$ cat config.mk
export PLATFORM = asap7
export DESIGN_NAME = alu_share_arbiter
export DESIGN_NICKNAME = d
export VERILOG_FILES = /design/src/rtl/alu_pkg.sv /design/src/rtl/rr_arbiter.sv /design/src/rtl/alu_share_arbiter.sv
export SDC_FILE = /design/constraint.sdc
export NUM_CORES = 1
export LEC_CHECK = 0
export BUFFER_PORTS_ARGS = -buffer_cell BUFx2_ASAP7_75t_R
export CELL_PAD_IN_SITES_DETAIL_PLACEMENT = 1
export CELL_PAD_IN_SITES_GLOBAL_PLACEMENT = 2
export CORE_ASPECT_RATIO = 1.1
export CORE_MARGIN = 0.5
export CORE_UTILIZATION = 30
export CORNER = TC
export DETAILED_ROUTE_END_ITERATION = 6
export PLACE_DENSITY = 0.82
export SKIP_CTS_REPAIR_TIMING = 1
export SLEW_MARGIN = 20
export SYNTH_ARGS = -nofsm -noshare
export SYNTH_HDL_FRONTEND = slang
export SYNTH_SLANG_ARGS = --single-unit
$ cat constraint.sdc
# times in ps, capacitances in fF
create_clock -name clk -period 290 [get_ports clk]
set_clock_uncertainty 20 [all_clocks]
set_input_delay 0 -clock clk [delete_from_list [all_inputs] [get_ports clk]]
set_output_delay 0 -clock clk [all_outputs]
set_load 1 [all_outputs]
$ cat src/rtl/alu_pkg.sv
// -----------------------------------------------------------------------------
// alu_pkg
// Shared constants and types for the ALU sharing arbiter.
//   DATA_W / CTRL_W : operand and control widths of the shared ALU
//   ALU_*           : ALUctrl codes (passed through untouched by the arbiter)
//   state_t         : arbiter FSM states
// -----------------------------------------------------------------------------
package alu_pkg;

    localparam int DATA_W = 32;
    localparam int CTRL_W = 3;

    localparam logic [CTRL_W-1:0] ALU_ADD = 3'b000;
    localparam logic [CTRL_W-1:0] ALU_SUB = 3'b001;
    localparam logic [CTRL_W-1:0] ALU_AND = 3'b010;
    localparam logic [CTRL_W-1:0] ALU_OR  = 3'b011;
    localparam logic [CTRL_W-1:0] ALU_XOR = 3'b100;
    localparam logic [CTRL_W-1:0] ALU_SLT = 3'b101;
    localparam logic [CTRL_W-1:0] ALU_SLL = 3'b110;
    localparam logic [CTRL_W-1:0] ALU_NOP = 3'b111;  // ALU drives 0 for this code

    typedef enum logic [1:0] {
        IDLE = 2'd0,
        EXEC = 2'd1,
        RESP = 2'd2
    } state_t;

endpackage

$ cat src/rtl/rr_arbiter.sv
// -----------------------------------------------------------------------------
// rr_arbiter
// Purely combinational round-robin pick: the first asserted request found
// searching upward from ptr_i+1 with wrap-around.
//   req_i       : request vector
//   ptr_i       : index of the most recently granted requester
//   grant_oh_o  : one-hot grant (zero when no request)
//   grant_idx_o : binary index of the grant
//   grant_vld_o : any request granted
// -----------------------------------------------------------------------------
module rr_arbiter #(
    parameter int N_REQ = 2,
    parameter int IDX_W = $clog2(N_REQ)
) (
    input  logic [N_REQ-1:0] req_i,
    input  logic [IDX_W-1:0] ptr_i,
    output logic [N_REQ-1:0] grant_oh_o,
    output logic [IDX_W-1:0] grant_idx_o,
    output logic             grant_vld_o
);

    int idx;

    always_comb begin
        // NOTE: every output of a combinational block gets a default first so
        // no path leaves it unassigned, which would infer a latch.
        grant_oh_o  = '0;
        grant_idx_o = '0;
        grant_vld_o = 1'b0;
        idx         = 0;
        // ptr_i < N_REQ, so one conditional subtract implements the wrap.
        for (int off = 1; off <= N_REQ; off++) begin
            idx = int'(ptr_i) + off;
            if (idx >= N_REQ) idx = idx - N_REQ;
            if (!grant_vld_o && req_i[idx]) begin
                grant_vld_o      = 1'b1;
                grant_oh_o[idx]  = 1'b1;
                grant_idx_o      = IDX_W'(idx);
            end
        end
    end

endmodule

$ cat src/rtl/alu_share_arbiter.sv
// -----------------------------------------------------------------------------
// alu_share_arbiter
// Shares one combinational ALU between N_REQ requesters. Round-robin grant in
// IDLE, registered ALU operands for one EXEC cycle, captured result held on a
// one-hot valid/ready response channel in RESP.
//   req_valid/req_ready          : per-requester request handshake
//   req_op1/req_op2/req_ctrl     : packed operands, requester i at [i*W +: W]
//   alu_op1/alu_op2/alu_ctrl     : registered drive into the ALU
//   alu_out/alu_eq               : ALU results
//   rsp_valid/rsp_ready          : one-hot response handshake
//   rsp_result/rsp_eq            : shared response payload
// -----------------------------------------------------------------------------
module alu_share_arbiter
    import alu_pkg::*;
#(
    parameter int N_REQ  = 2,
    parameter int DATA_W = alu_pkg::DATA_W,
    parameter int CTRL_W = alu_pkg::CTRL_W
) (
    input  logic                    clk,
    input  logic                    rst_n,
    input  logic [N_REQ-1:0]        req_valid,
    output logic [N_REQ-1:0]        req_ready,
    input  logic [N_REQ*DATA_W-1:0] req_op1,
    input  logic [N_REQ*DATA_W-1:0] req_op2,
    input  logic [N_REQ*CTRL_W-1:0] req_ctrl,
    output logic [DATA_W-1:0]       alu_op1,
    output logic [DATA_W-1:0]       alu_op2,
    output logic [CTRL_W-1:0]       alu_ctrl,
    input  logic [DATA_W-1:0]       alu_out,
    input  logic                    alu_eq,
    output logic [N_REQ-1:0]        rsp_valid,
    input  logic [N_REQ-1:0]        rsp_ready,
    output logic [DATA_W-1:0]       rsp_result,
    output logic                    rsp_eq
);

    localparam int IDX_W = $clog2(N_REQ);

    state_t              state_q, state_d;
    logic [IDX_W-1:0]    rr_ptr_q, rr_ptr_d;
    logic [IDX_W-1:0]    gnt_q, gnt_d;
    logic [DATA_W-1:0]   op1_q, op1_d, op2_q, op2_d;
    logic [CTRL_W-1:0]   ctrl_q, ctrl_d;
    logic [N_REQ-1:0]    rsp_valid_q, rsp_valid_d;
    logic [DATA_W-1:0]   result_q, result_d;
    logic                eq_q, eq_d;

    logic [N_REQ-1:0]    arb_oh;
    logic [IDX_W-1:0]    arb_idx;
    logic                arb_vld;

    rr_arbiter #(
        .N_REQ (N_REQ),
        .IDX_W (IDX_W)
    ) u_rr_arbiter (
        .req_i       (req_valid),
        .ptr_i       (rr_ptr_q),
        .grant_oh_o  (arb_oh),
        .grant_idx_o (arb_idx),
        .grant_vld_o (arb_vld)
    );

    // The arbiter only grants asserted valids, so a grant in IDLE is a handshake.
    assign req_ready = (state_q == IDLE) ? arb_oh : '0;

    always_comb begin
        state_d     = state_q;
        rr_ptr_d    = rr_ptr_q;
        gnt_d       = gnt_q;
        op1_d       = op1_q;
        op2_d       = op2_q;
        ctrl_d      = ctrl_q;
        rsp_valid_d = rsp_valid_q;
        result_d    = result_q;
        eq_d        = eq_q;

        unique case (state_q)
            IDLE: begin
                if (arb_vld) begin
                    op1_d    = req_op1[int'(arb_idx)*DATA_W +: DATA_W];
                    op2_d    = req_op2[int'(arb_idx)*DATA_W +: DATA_W];
                    ctrl_d   = req_ctrl[int'(arb_idx)*CTRL_W +: CTRL_W];
                    gnt_d    = arb_idx;
                    rr_ptr_d = arb_idx;
                    state_d  = EXEC;
                end
            end
            EXEC: begin
                result_d    = alu_out;
                eq_d        = alu_eq;
                rsp_valid_d = N_REQ'(1) << gnt_q;
                state_d     = RESP;
            end
            RESP: begin
                // Only the granted requester's ready can retire the response.
                if (rsp_ready[gnt_q]) begin
                    rsp_valid_d = '0;
                    state_d     = IDLE;
                end
            end
            default: state_d = IDLE;
        endcase
    end

    // NOTE: state registers use non-blocking assignments so every register
    // samples pre-edge values, independent of statement order.
    always_ff @(posedge clk or negedge rst_n) begin
        if (!rst_n) begin
            state_q     <= IDLE;
            rr_ptr_q    <= IDX_W'(N_REQ - 1);
            gnt_q       <= '0;
            op1_q       <= '0;
            op2_q       <= '0;
            ctrl_q      <= '0;
            rsp_valid_q <= '0;
            result_q    <= '0;
            eq_q        <= 1'b0;
        end else begin
            state_q     <= state_d;
            rr_ptr_q    <= rr_ptr_d;
            gnt_q       <= gnt_d;
            op1_q       <= op1_d;
            op2_q       <= op2_d;
            ctrl_q      <= ctrl_d;
            rsp_valid_q <= rsp_valid_d;
            result_q    <= result_d;
            eq_q        <= eq_d;
        end
    end

    assign alu_op1    = op1_q;
    assign alu_op2    = op2_q;
    assign alu_ctrl   = ctrl_q;
    assign rsp_valid  = rsp_valid_q;
    assign rsp_result = result_q;
    assign rsp_eq     = eq_q;

endmodule
==> results of run 1 <==
[synthesized netlist by cell type, types with 2 or more instances]
| master | instances |
|---|---|
| BUFx2 | 31 |
| BUFx3 | 5 |
| AND2x2 | 73 |
| OA21x2 | 2 |
| INVx1 | 106 |
| OA22x2 | 67 |
| BUFx4f | 2 |
| NAND2x1 | 3 |
| AOI21x1 | 2 |
| AO21x1 | 104 |
| DFFASRHQNx1 | 106 |
| AND3x1 | 34 |
| OAI21x1 | 2 |
[routing by layer]
metal	share of wire (%)	vias up	routed length (µm)	track usage, %
M1	-	2834	-	-
M2	36	4033	885	18.6
M3	49	500	1230	17.4
M4	11	163	265	4.00
M5	4.2	0	105	3.06
M6	0	0	0	0
M7	0	-	0	0
[layout make-up]
class                   count  area share (%)
clock inverters             7           0.938
inverters                 107            3.82
repair buffers            507            30.9
flip-flops and latches    106            32.7
multi-input cells         290            24.1
well taps                 124            2.94
tie cells                 106            3.77
clock buffers               9           0.748
[cell families after synthesis]
family	count (synthesis)	share of synthesized area, %
buffers and inverters	145	9.84
DFF	106	51.9
AOI/OAI and AO/OA	180	25.8
and+or+nand+nor	110	12.4
other	1	0.0565
[through the flow]
| stage | hold slack [ps] | setup TNS (ps) | std cells |
|---|---|---|---|
| after global placement | 0.548 | 0 | 1026 |
| after detailed placement | 0.449 | 0 | 1026 |
| final | -51.8 | 0 | 1256 |
| after floorplan | -46.7 | 0 | 647 |
| after global routing | -58.4 | -0.293 | 1256 |
| after CTS | -81.0 | -12.2 | 1042 |
[state kept, by name, summed over array words and instances, names as in the netlist]
signal and count:
gnt_q 1, rsp_valid 2, rsp_eq 1, alu_ctrl 3, rsp_result 32, alu_op1 32
rr_ptr_q 1, alu_op2 32, state_q 2
[report_power, final]
group | switching [W] | leakage (nW) | internal (W)
clock network | 0.000164 | 1.98 | 0.0000722
registers | 0.0000685 | 19.1 | 0.000765
logic | 0.000665 | 65.2 | 0.000797
[final timing paths]
check / from / to / slack, ps / depth (start not counted)
setup reg to reg: state_q[0]$_DFFE_PN0P_ / rsp_result[12]$_DFFE_PN0P_ / 11 / 7
hold / removal: req_op2[27] / alu_op2[27]$_DFFE_PN0P_ / -52 / 3
min in group asynchronous: rst_n / alu_op1[19]$_DFFE_PN0P_ / 2 / 6
max in group asynchronous: rst_n / alu_op1[14]$_DFFE_PN0P_ / 168 / 7
setup / recovery: rr_ptr_q$_DFFE_PN1P_ / req_ready[1] / 11 / 4
hold reg to reg: gnt_q$_DFFE_PN0P_ / rsp_valid[1]$_DFFE_PN0P_ / 38 / 1
[critical path: stages, from the launching register on]
cell and delay, ps:
DFFASRHQNx1 79, OA21x2 39, BUFx12f 24, AND2x2 25, BUFx2 20
==> flow_summary_export.csv, run 1 <==
group,metric,value,unit
synth,ys_warn_count,1,
route,viasPerCell,6.00,
power_and_ir_drop,power.density,20600,nW/µm²
status,violations,"negative hold slack",
cts,cts_tree,"done",
power_and_ir_drop,leakage,86.4,nW
layout,multi_input_area,29.6,µm²
cts,htreeDepth,3,
placement,place_area,105,µm²
synth,yosys.area.top_type,"DFFASRHQNx1",
layout,stdcell_area,123,µm²
layout,layout_common_cells,"487 x BUFx2, 106 x INVx1, 106 x DFFASRHQNx1, 106 x TIEHIx1, 104 x AO21x1",
synth,netlist_area,77.5,µm²
layout,drive_gt1_share,58.8,%
placement,gp_congestion,0.539,
layout,mostFrequentLayoutCell,"BUFx2",
sta,hold_viol_final,73,
cts,cts_buffer_depth,2,
setup_path,cp_max_fo,23,
route,drt-total-wl,2480,µm
synth,ys.flop_type,"DFFASRHQNx1",
cts,numCtsBuffers,9,
sta,tightest_slew,123,ps
floorplanning,die_x,16.3,µm
synth,syn_avg_cell_area,0.143,µm²
setup_path,worstPathRequired,270,ps
synth,ys_ff_latch,106,
min_path,hold_class,"input pin to flop",
floorplanning,die_y,17.9,µm
job,maxCapViolations,0,
setup_path,critPathArrivalTime,259,ps
setup_path,critical_path_class,"flop to output pin",
floorplanning,core_region_area,256,µm²
sta,slew-limit-headroom,61.4,%
sta,setup_violations,0,
route,drc,0,
global_routing,grt-ovfl-total,0,
route,num_vias,7530,
power_and_ir_drop,irDropWorstVdd,5910,µV
layout,fin_nets,1300,
sta,timing.final.ws_setup,10.8,ps
layout,seqCellArea,40.2,µm²
global_routing,grt_pass1_vias,6572,
sta,period_needed,279,ps
setup_path,critPathCaptureType,"output pin",
sta,drv_slew,0,
setup_path,start_kind,"flop",
sta,timing.fmax,3580,MHz
floorplanning,io_pins,277,
route,final_antenna_net_count,0,
floorplanning,dieArea,291,µm²
synth,async_flop_share,100,%
global_routing,grt_max_degree,46,
route,wl_per_cell,1.98,µm
synth,synth_seq_area_share,51.9,%
placement,pre_cts_ws,40.2,ps
global_routing,grt_usage,8.77,%
layout,finalCoreUtilization,48.0,%
sta,fin_crit_sh,96.3,%
route,drt_iter0_drc,131,
synth,synth_top_area_share,51.9,%
floorplanning,rows,62,
layout,antenna_cells,0,
cts,cts_sinks,106,
placement,dp_hpwl,1570,µm
power_and_ir_drop,power.total,0.00253,W
sta,whs,-51.8,ps
placement,portBuffers,276,
route,dr.pass1.iters,3,
status,outcome,"finished, violations left",
global_routing,grt_pass1_wl,3270,µm
layout,syn_to_final_growth,58.5,%
synth,syn_inst,542,
cts,clk_pin_slew,33,ps
floorplanning,start_util,30.3,%
synth,synth_area_leaders,"DFFASRHQNx1 52%, OA22x2 13%, AO21x1 12%",
synth,synth_cell_types,18,
layout,fill_cells,1876,
cts,insertion_delay,68,ps
cts,clock-root-buffer,"BUFx4",
Note: power is estimated with default switching activity, not from simulation.
==> run 2: changes to the inputs <==
--- a/config.mk
+++ b/config.mk
@@ -13,9 +13,11 @@
 export CORE_UTILIZATION = 30
 export CORNER = TC
 export DETAILED_ROUTE_END_ITERATION = 6
-export PLACE_DENSITY = 0.82
+export PLACE_DENSITY = 0.83
 export SKIP_CTS_REPAIR_TIMING = 1
 export SLEW_MARGIN = 20
 export SYNTH_ARGS = -nofsm -noshare
 export SYNTH_HDL_FRONTEND = slang
+export SYNTH_HIERARCHICAL = 1
+export SYNTH_MINIMUM_KEEP_SIZE = 0
 export SYNTH_SLANG_ARGS = --single-unit
==> constraint.sdc (replaced) <==
# times in ps, capacitances in fF
create_clock -name clk -period 290 [get_ports clk]
set_clock_uncertainty 20 [all_clocks]
set_input_delay 0 -clock clk [delete_from_list [all_inputs] [get_ports clk]]
set_output_delay 0 -clock clk [all_outputs]
set_load 2 [all_outputs]
==> flow_summary_export.csv, run 2 <==
group,metric,value,unit
status,outcome,"finished, violations left",
status,violations,"negative hold slack",
synth,ys_warn_count,33,
sta,rsz0062_at_grt,"true",
power_and_ir_drop,leakage,90.8,nW
sta,setup_violations,0,
setup_path,critPathMaxStageDelay,64,ps
synth,ys_ff_latch,106,
setup_path,r2r-end,"alu_op1[13]$_DFFE_PN0P_",
layout,layout_common_cells,"500 x BUFx2, 173 x INVx1, 106 x DFFASRHQNx1, 106 x TIEHIx1, 70 x NAND2x1",
power_and_ir_drop,power.total,0.00250,W
layout,finalCoreUtilization,48.0,%
setup_path,path_buf_inv,3,
layout,fin_nets,1383,
setup_path,crit_top_cell,"AOI21x1",
synth,syn_avg_cell_area,0.131,µm²
sta,fin_crit_sh,99.7,%
floorplanning,start_util,30.5,%
setup_path,critPathArrivalTime,319,ps
floorplanning,core_region_area,265,µm²
layout,syn_to_final_growth,57.5,%
layout,drive_gt1_share,50.3,%
placement,dp_hpwl,1570,µm
setup_path,reg2reg_slack,1,ps
min_path,whs_path_depth,4,
setup_path,slowest_stage,"DFFASRHQNx1",
cts,clk_pin_slew,35,ps
placement,portBuffers,276,
cts,cts_buffer_depth,2,
min_path,hold_class,"input pin to flop",
sta,period_needed,289,ps
cts,cts_tree,"done",
sta,timing.fmax,3460,MHz
layout,multi_input_area,29.5,µm²
setup_path,critPathCaptureType,"flop",
layout,seqCellArea,40.2,µm²
route,drt_iter0_drc,123,
cts,insertion_delay,67,ps
job,maxCapViolations,0,
synth,netlist_area,81.0,µm²
synth,synth_seq_area_share,49.6,%
setup_path,r2r_start,"rr_ptr_q$_DFFE_PN1P_",
global_routing,grt_pass1_vias,6619,
cts,cts_sinks,106,
global_routing,grt-ovfl-total,0,
synth,synthTopCellsByCount,"173 x INVx1, 106 x DFFASRHQNx1, 71 x NAND2x1, 68 x AOI21x1, 67 x OA211x2",
synth,yosys.area.top_type,"DFFASRHQNx1",
sta,whs,-57.2,ps
min_path,hold_start,"req_op2[39]",
setup_path,critical_path_class,"flop to flop",
route,dr.pass1.iters,4,
setup_path,cp_top_family,"compound AO/OA/AOI/OAI gates",
route,num_vias,7931,
route,wl_per_cell,1.87,µm
global_routing,grt_usage,8.41,%
synth,ys.flop_type,"DFFASRHQNx1",
floorplanning,rows,63,
global_routing,grt_max_degree,77,
synth,async_flop_share,100,%
power_and_ir_drop,power.density,19600,nW/µm²
route,final_antenna_net_count,0,
placement,pre_cts_ws,15.2,ps
route,viasPerCell,5.91,
sta,slew-limit-headroom,43.4,%
cts,htreeDepth,3,
setup_path,cp_max_fo,17,
setup_path,r2r_cells,7,
sta,drv_slew,0,
floorplanning,die_y,18.2,µm
cts,clock-root-buffer,"BUFx4",
floorplanning,die_x,16.7,µm
sta,finalSetupTns,0,ps
sta,timing.final.ws_setup,1.01,ps
layout,antenna_cells,0,
layout,mostFrequentLayoutCell,"BUFx2",
setup_path,start_kind,"flop",
power_and_ir_drop,irDropWorstVdd,6110,µV
setup_path,worstPathRequired,320,ps
floorplanning,io_pins,277,
floorplanning,dieArea,304,µm²
route,drc,0,
min_path,min_to,"alu_op2[7]$_DFFE_PN0P_",
placement,gp_congestion,0.537,
sta,tightest_slew,181,ps
layout,fill_cells,1997,
synth,yosysMostFrequentCell,"INVx1",
sta,hold_viol_final,96,
cts,numCtsBuffers,9,
global_routing,grt_pass1_wl,3250,µm
setup_path,critical_path_depth,7,
synth,synth_cell_types,19,
synth,syn_inst,616,
synth,synth_area_leaders,"DFFASRHQNx1 50%, AOI21x1 9.8%, OA211x2 9.7%",
route,drt-total-wl,2510,µm
synth,synth_top_area_share,49.6,%
setup_path,crit_path_cell_trace,"INVx1 -> AOI21x1 -> BUFx24 -> BUFx6f -> NAND2x1 -> OA211x2 -> AOI21x1",
run 2: changes by cell type after synthesis, sizes merged, moves of 67 or more:
cell / previous run / this run
NAND2: 3 / 71
OA211: 0 / 67
AO21: 104 / 35
AND2: 73 / 0
INV: 107 / 177
OA22: 67 / 0
run 2: kinds of logic (layout without fill, tap and decap cells):
logic type	count (synthesis)	in the layout	share of synthesized area, %
compound gates	175	175	23.9
buf+inv	220	714	14.0
flops	106	106	49.6
other cells	1	106	0.0540
simple gates	114	114	12.4
run 2: tightest hold or removal path, delay by kind of cell:
kind | cells | cell delay, ps
buffers and inverters | 1 | 15
and+or+nand+nor | 1 | 8
AOI/OAI and AO/OA | 2 | 30
run 2: area by class of cell:
cell class / count / share of cell area (%)
multi-input cells: 289 / 23.1
inverters: 177 / 6.13
well taps: 126 / 2.88
clock inverters: 4 / 0.320
clock buffers: 12 / 1.07
repair buffers: 521 / 31.3
tie cells: 106 / 3.64
flip-flops and latches: 106 / 31.5
run 2: power breakdown:
part	internal [W]	switching [W]	total, W
Clock	0.0000944	0.000154	0.000248
Sequential	0.000762	0.000142	0.000905
Combinational	0.000638	0.000710	0.00135
Total	0.00149	0.00101	0.00250
run 2: worst max path at each step:
stage | from | endpoint
final | rr_ptr_q$_DFFE_PN1P_ | alu_op1[13]$_DFFE_PN0P_
after global routing | rr_ptr_q$_DFFE_PN1P_ | alu_op1[13]$_DFFE_PN0P_
after CTS | rr_ptr_q$_DFFE_PN1P_ | req_ready[1]
after detailed placement | rr_ptr_q$_DFFE_PN1P_ | alu_op1[18]$_DFFE_PN0P_
after global placement | rr_ptr_q$_DFFE_PN1P_ | alu_op1[16]$_DFFE_PN0P_
after floorplan | rr_ptr_q$_DFFE_PN1P_ | alu_op1[0]$_DFFE_PN0P_
run 2: metal layers:
layer	GRT usage [%]	up-vias	wire (µm)
M1	-	2999	-
M2	18.3	4251	884
M3	15.8	526	1230
M4	3.70	155	261
M5	3.71	0	140
M6	0	0	0
M7	0	-	0
run 2: through the flow:
| step | area (µm²) | cells |
|---|---|---|
| after floorplan | 85.6 | 721 |
| after global placement | 108 | 1093 |
| after detailed placement | 108 | 1093 |
| after CTS | 110 | 1109 |
| after global routing | 128 | 1341 |
| final | 128 | 1341 |
==> run 3: changes to the inputs <==
--- a/config.mk
+++ b/config.mk
@@ -13,7 +13,8 @@
 export CORE_UTILIZATION = 30
 export CORNER = TC
 export DETAILED_ROUTE_END_ITERATION = 6
-export PLACE_DENSITY = 0.83
+export PLACE_DENSITY = 0.88
+export SETUP_SLACK_MARGIN = 20.0
 export SKIP_CTS_REPAIR_TIMING = 1
 export SLEW_MARGIN = 20
 export SYNTH_ARGS = -nofsm -noshare
==> constraint.sdc (replaced) <==
# times in ps, capacitances in fF
create_clock -name clk -period 290 [get_ports clk]
set_clock_uncertainty 20 [all_clocks]
set_input_delay 0 -clock clk [delete_from_list [all_inputs] [get_ports clk]]
set_output_delay 0 -clock clk [all_outputs]
set_load 0.5 [all_outputs]
==> flow_summary_export.csv, run 3 (synthesis results as in run 2) <==
group,metric,value,unit
status,outcome,"finished, violations left",
status,violations,"negative hold slack, negative setup slack",
route,drt-total-wl,2760,µm
setup_path,critPathArrivalTime,343,ps
placement,dp_hpwl,1580,µm
cts,htreeDepth,3,
route,viasPerCell,5.95,
route,drt_iter0_drc,158,
sta,whs,-54.7,ps
floorplanning,core_region_area,265,µm²
layout,finalCoreUtilization,49.6,%
sta,fin_crit_sh,109,%
layout,layout_common_cells,"505 x BUFx2, 173 x INVx1, 106 x DFFASRHQNx1, 106 x TIEHIx1, 68 x AOI21x1",
setup_path,crit_start,"state_q[1]$_DFFE_PN0P_",
setup_path,worstPathRequired,316,ps
route,drc,0,
global_routing,grt_pass1_vias,6282,
layout,antenna_cells,0,
sta,tightest_slew,231,ps
route,num_vias,8099,
power_and_ir_drop,leakage,96.9,nW
setup_path,cp_max_fo,67,
layout,syn_to_final_growth,62.8,%
floorplanning,die_x,16.7,µm
layout,drive_gt1_share,51.8,%
route,wl_per_cell,2.03,µm
setup_path,r2r_start,"state_q[1]$_DFFE_PN0P_",
min_path,hold_start,"req_op1[55]",
power_and_ir_drop,irDropWorstVdd,8520,µV
global_routing,grt-ovfl-total,0,
route,wl_m3,1400,µm
sta,drv_slew,0,
sta,timing.fmax,3150,MHz
route,wl_m2,926,µm
global_routing,grt_pass1_wl,3170,µm
floorplanning,dieArea,304,µm²
setup_path,critical_path_class,"flop to flop",
sta,setup_violations,52,
placement,gp_congestion,0.533,
cts,insertion_delay,68,ps
sta,rsz0062_at_grt,"true",
setup_path,start_kind,"flop",
layout,fill_cells,1990,
sta,period_needed,317,ps
placement,dp.cells,1094,
route,wl_m4,301,µm
cts,cts_tree,"done",
route,final_antenna_net_count,0,
sta,hold_viol_final,101,
floorplanning,die_y,18.2,µm
floorplanning,io_pins,277,
cts,clk_pin_slew,32,ps
setup_path,critPathCaptureType,"flop",
job,maxCapViolations,0,
layout,instances_no_fill,1362,
global_routing,grt_max_degree,68,
global_routing,grt_usage,8.24,%
sta,slew-limit-headroom,27.7,%
layout,mostFrequentLayoutCell,"BUFx2",
power_and_ir_drop,power.density,18400,nW/µm²
placement,portBuffers,276,
cts,cts_buffer_depth,2,
min_path,hold_class,"input pin to flop",
cts,clock-root-buffer,"BUFx4",
layout,fin_nets,1404,
sta,timing.final.ws_setup,-27.4,ps
route,dr.pass1.iters,4,
cts,numCtsBuffers,9,
cts,cts_sinks,106,
floorplanning,start_util,30.5,%
floorplanning,rows,63,
-- run 3: cell count changes in the layout (fill, tap and decap cells not counted), sizes merged --
cell / delta
BUF: +21
-- run 3: layout make-up --
class | instances | area [µm²] | share of cell area [%]
tie | 106 | 4.64 | 3.52
inverter | 177 | 7.81 | 5.93
sequential | 106 | 40.2 | 30.5
timing repair buffer | 542 | 43.9 | 33.3
clock buffer | 12 | 1.34 | 1.02
tap | 126 | 3.67 | 2.79
multi-input combinational | 289 | 29.9 | 22.7
clock inverter | 4 | 0.306 | 0.232
-- run 3: layer usage --
metal	GRT usage (%)	part of all wire [%]	vias to the layer above
M1	-	-	3041
M2	18.5	34	4346
M3	14.9	51	543
M4	4.16	11	169
M5	3.35	4.7	0
M6	0	0	0
M7	0	0	-
-- run 3: worst paths after layout --
check	end	slack, ps	cells after the start
max	alu_op1[3]$_DFFE_PN0P_	-27	5
min	alu_op1[23]$_DFFE_PN0P_	-55	4
max reg2reg	alu_op1[3]$_DFFE_PN0P_	-27	5
min reg2reg	rr_ptr_q$_DFFE_PN1P_	35	1
max in group asynchronous	rr_ptr_q$_DFFE_PN1P_	138	6
min in group asynchronous	rsp_eq$_DFFE_PN0P_	13	7
-- run 3: critical path, stage by stage (launching register included) --
cell	delay, ps
DFFASRHQNx1	71
INVx2	12
OR3x1	38
BUFx3	23
BUFx10	27
AOI21x1	34
-- run 3: through the flow --
stage	setup slack [ps]	power [W]	area (µm²)	TNS, ps
6_report	-27.4	0.00242	132	-822
5_1_grt	-35.6	0.00252	132	-1215
4_1_cts	-16.8	0.00224	110	-16.8
3_5_place_dp	18.1	0.00202	108	0
3_3_place_gp	21.0	0.00200	108	0
2_1_floorplan	22.3	0.00165	85.6	0
-- run 3: power breakdown --
group | switching (W) | leakage, nW | internal [W]
logic | 0.000610 | 75.8 | 0.000672
registers | 0.000142 | 19.1 | 0.000763
clock network | 0.000145 | 1.95 | 0.0000886
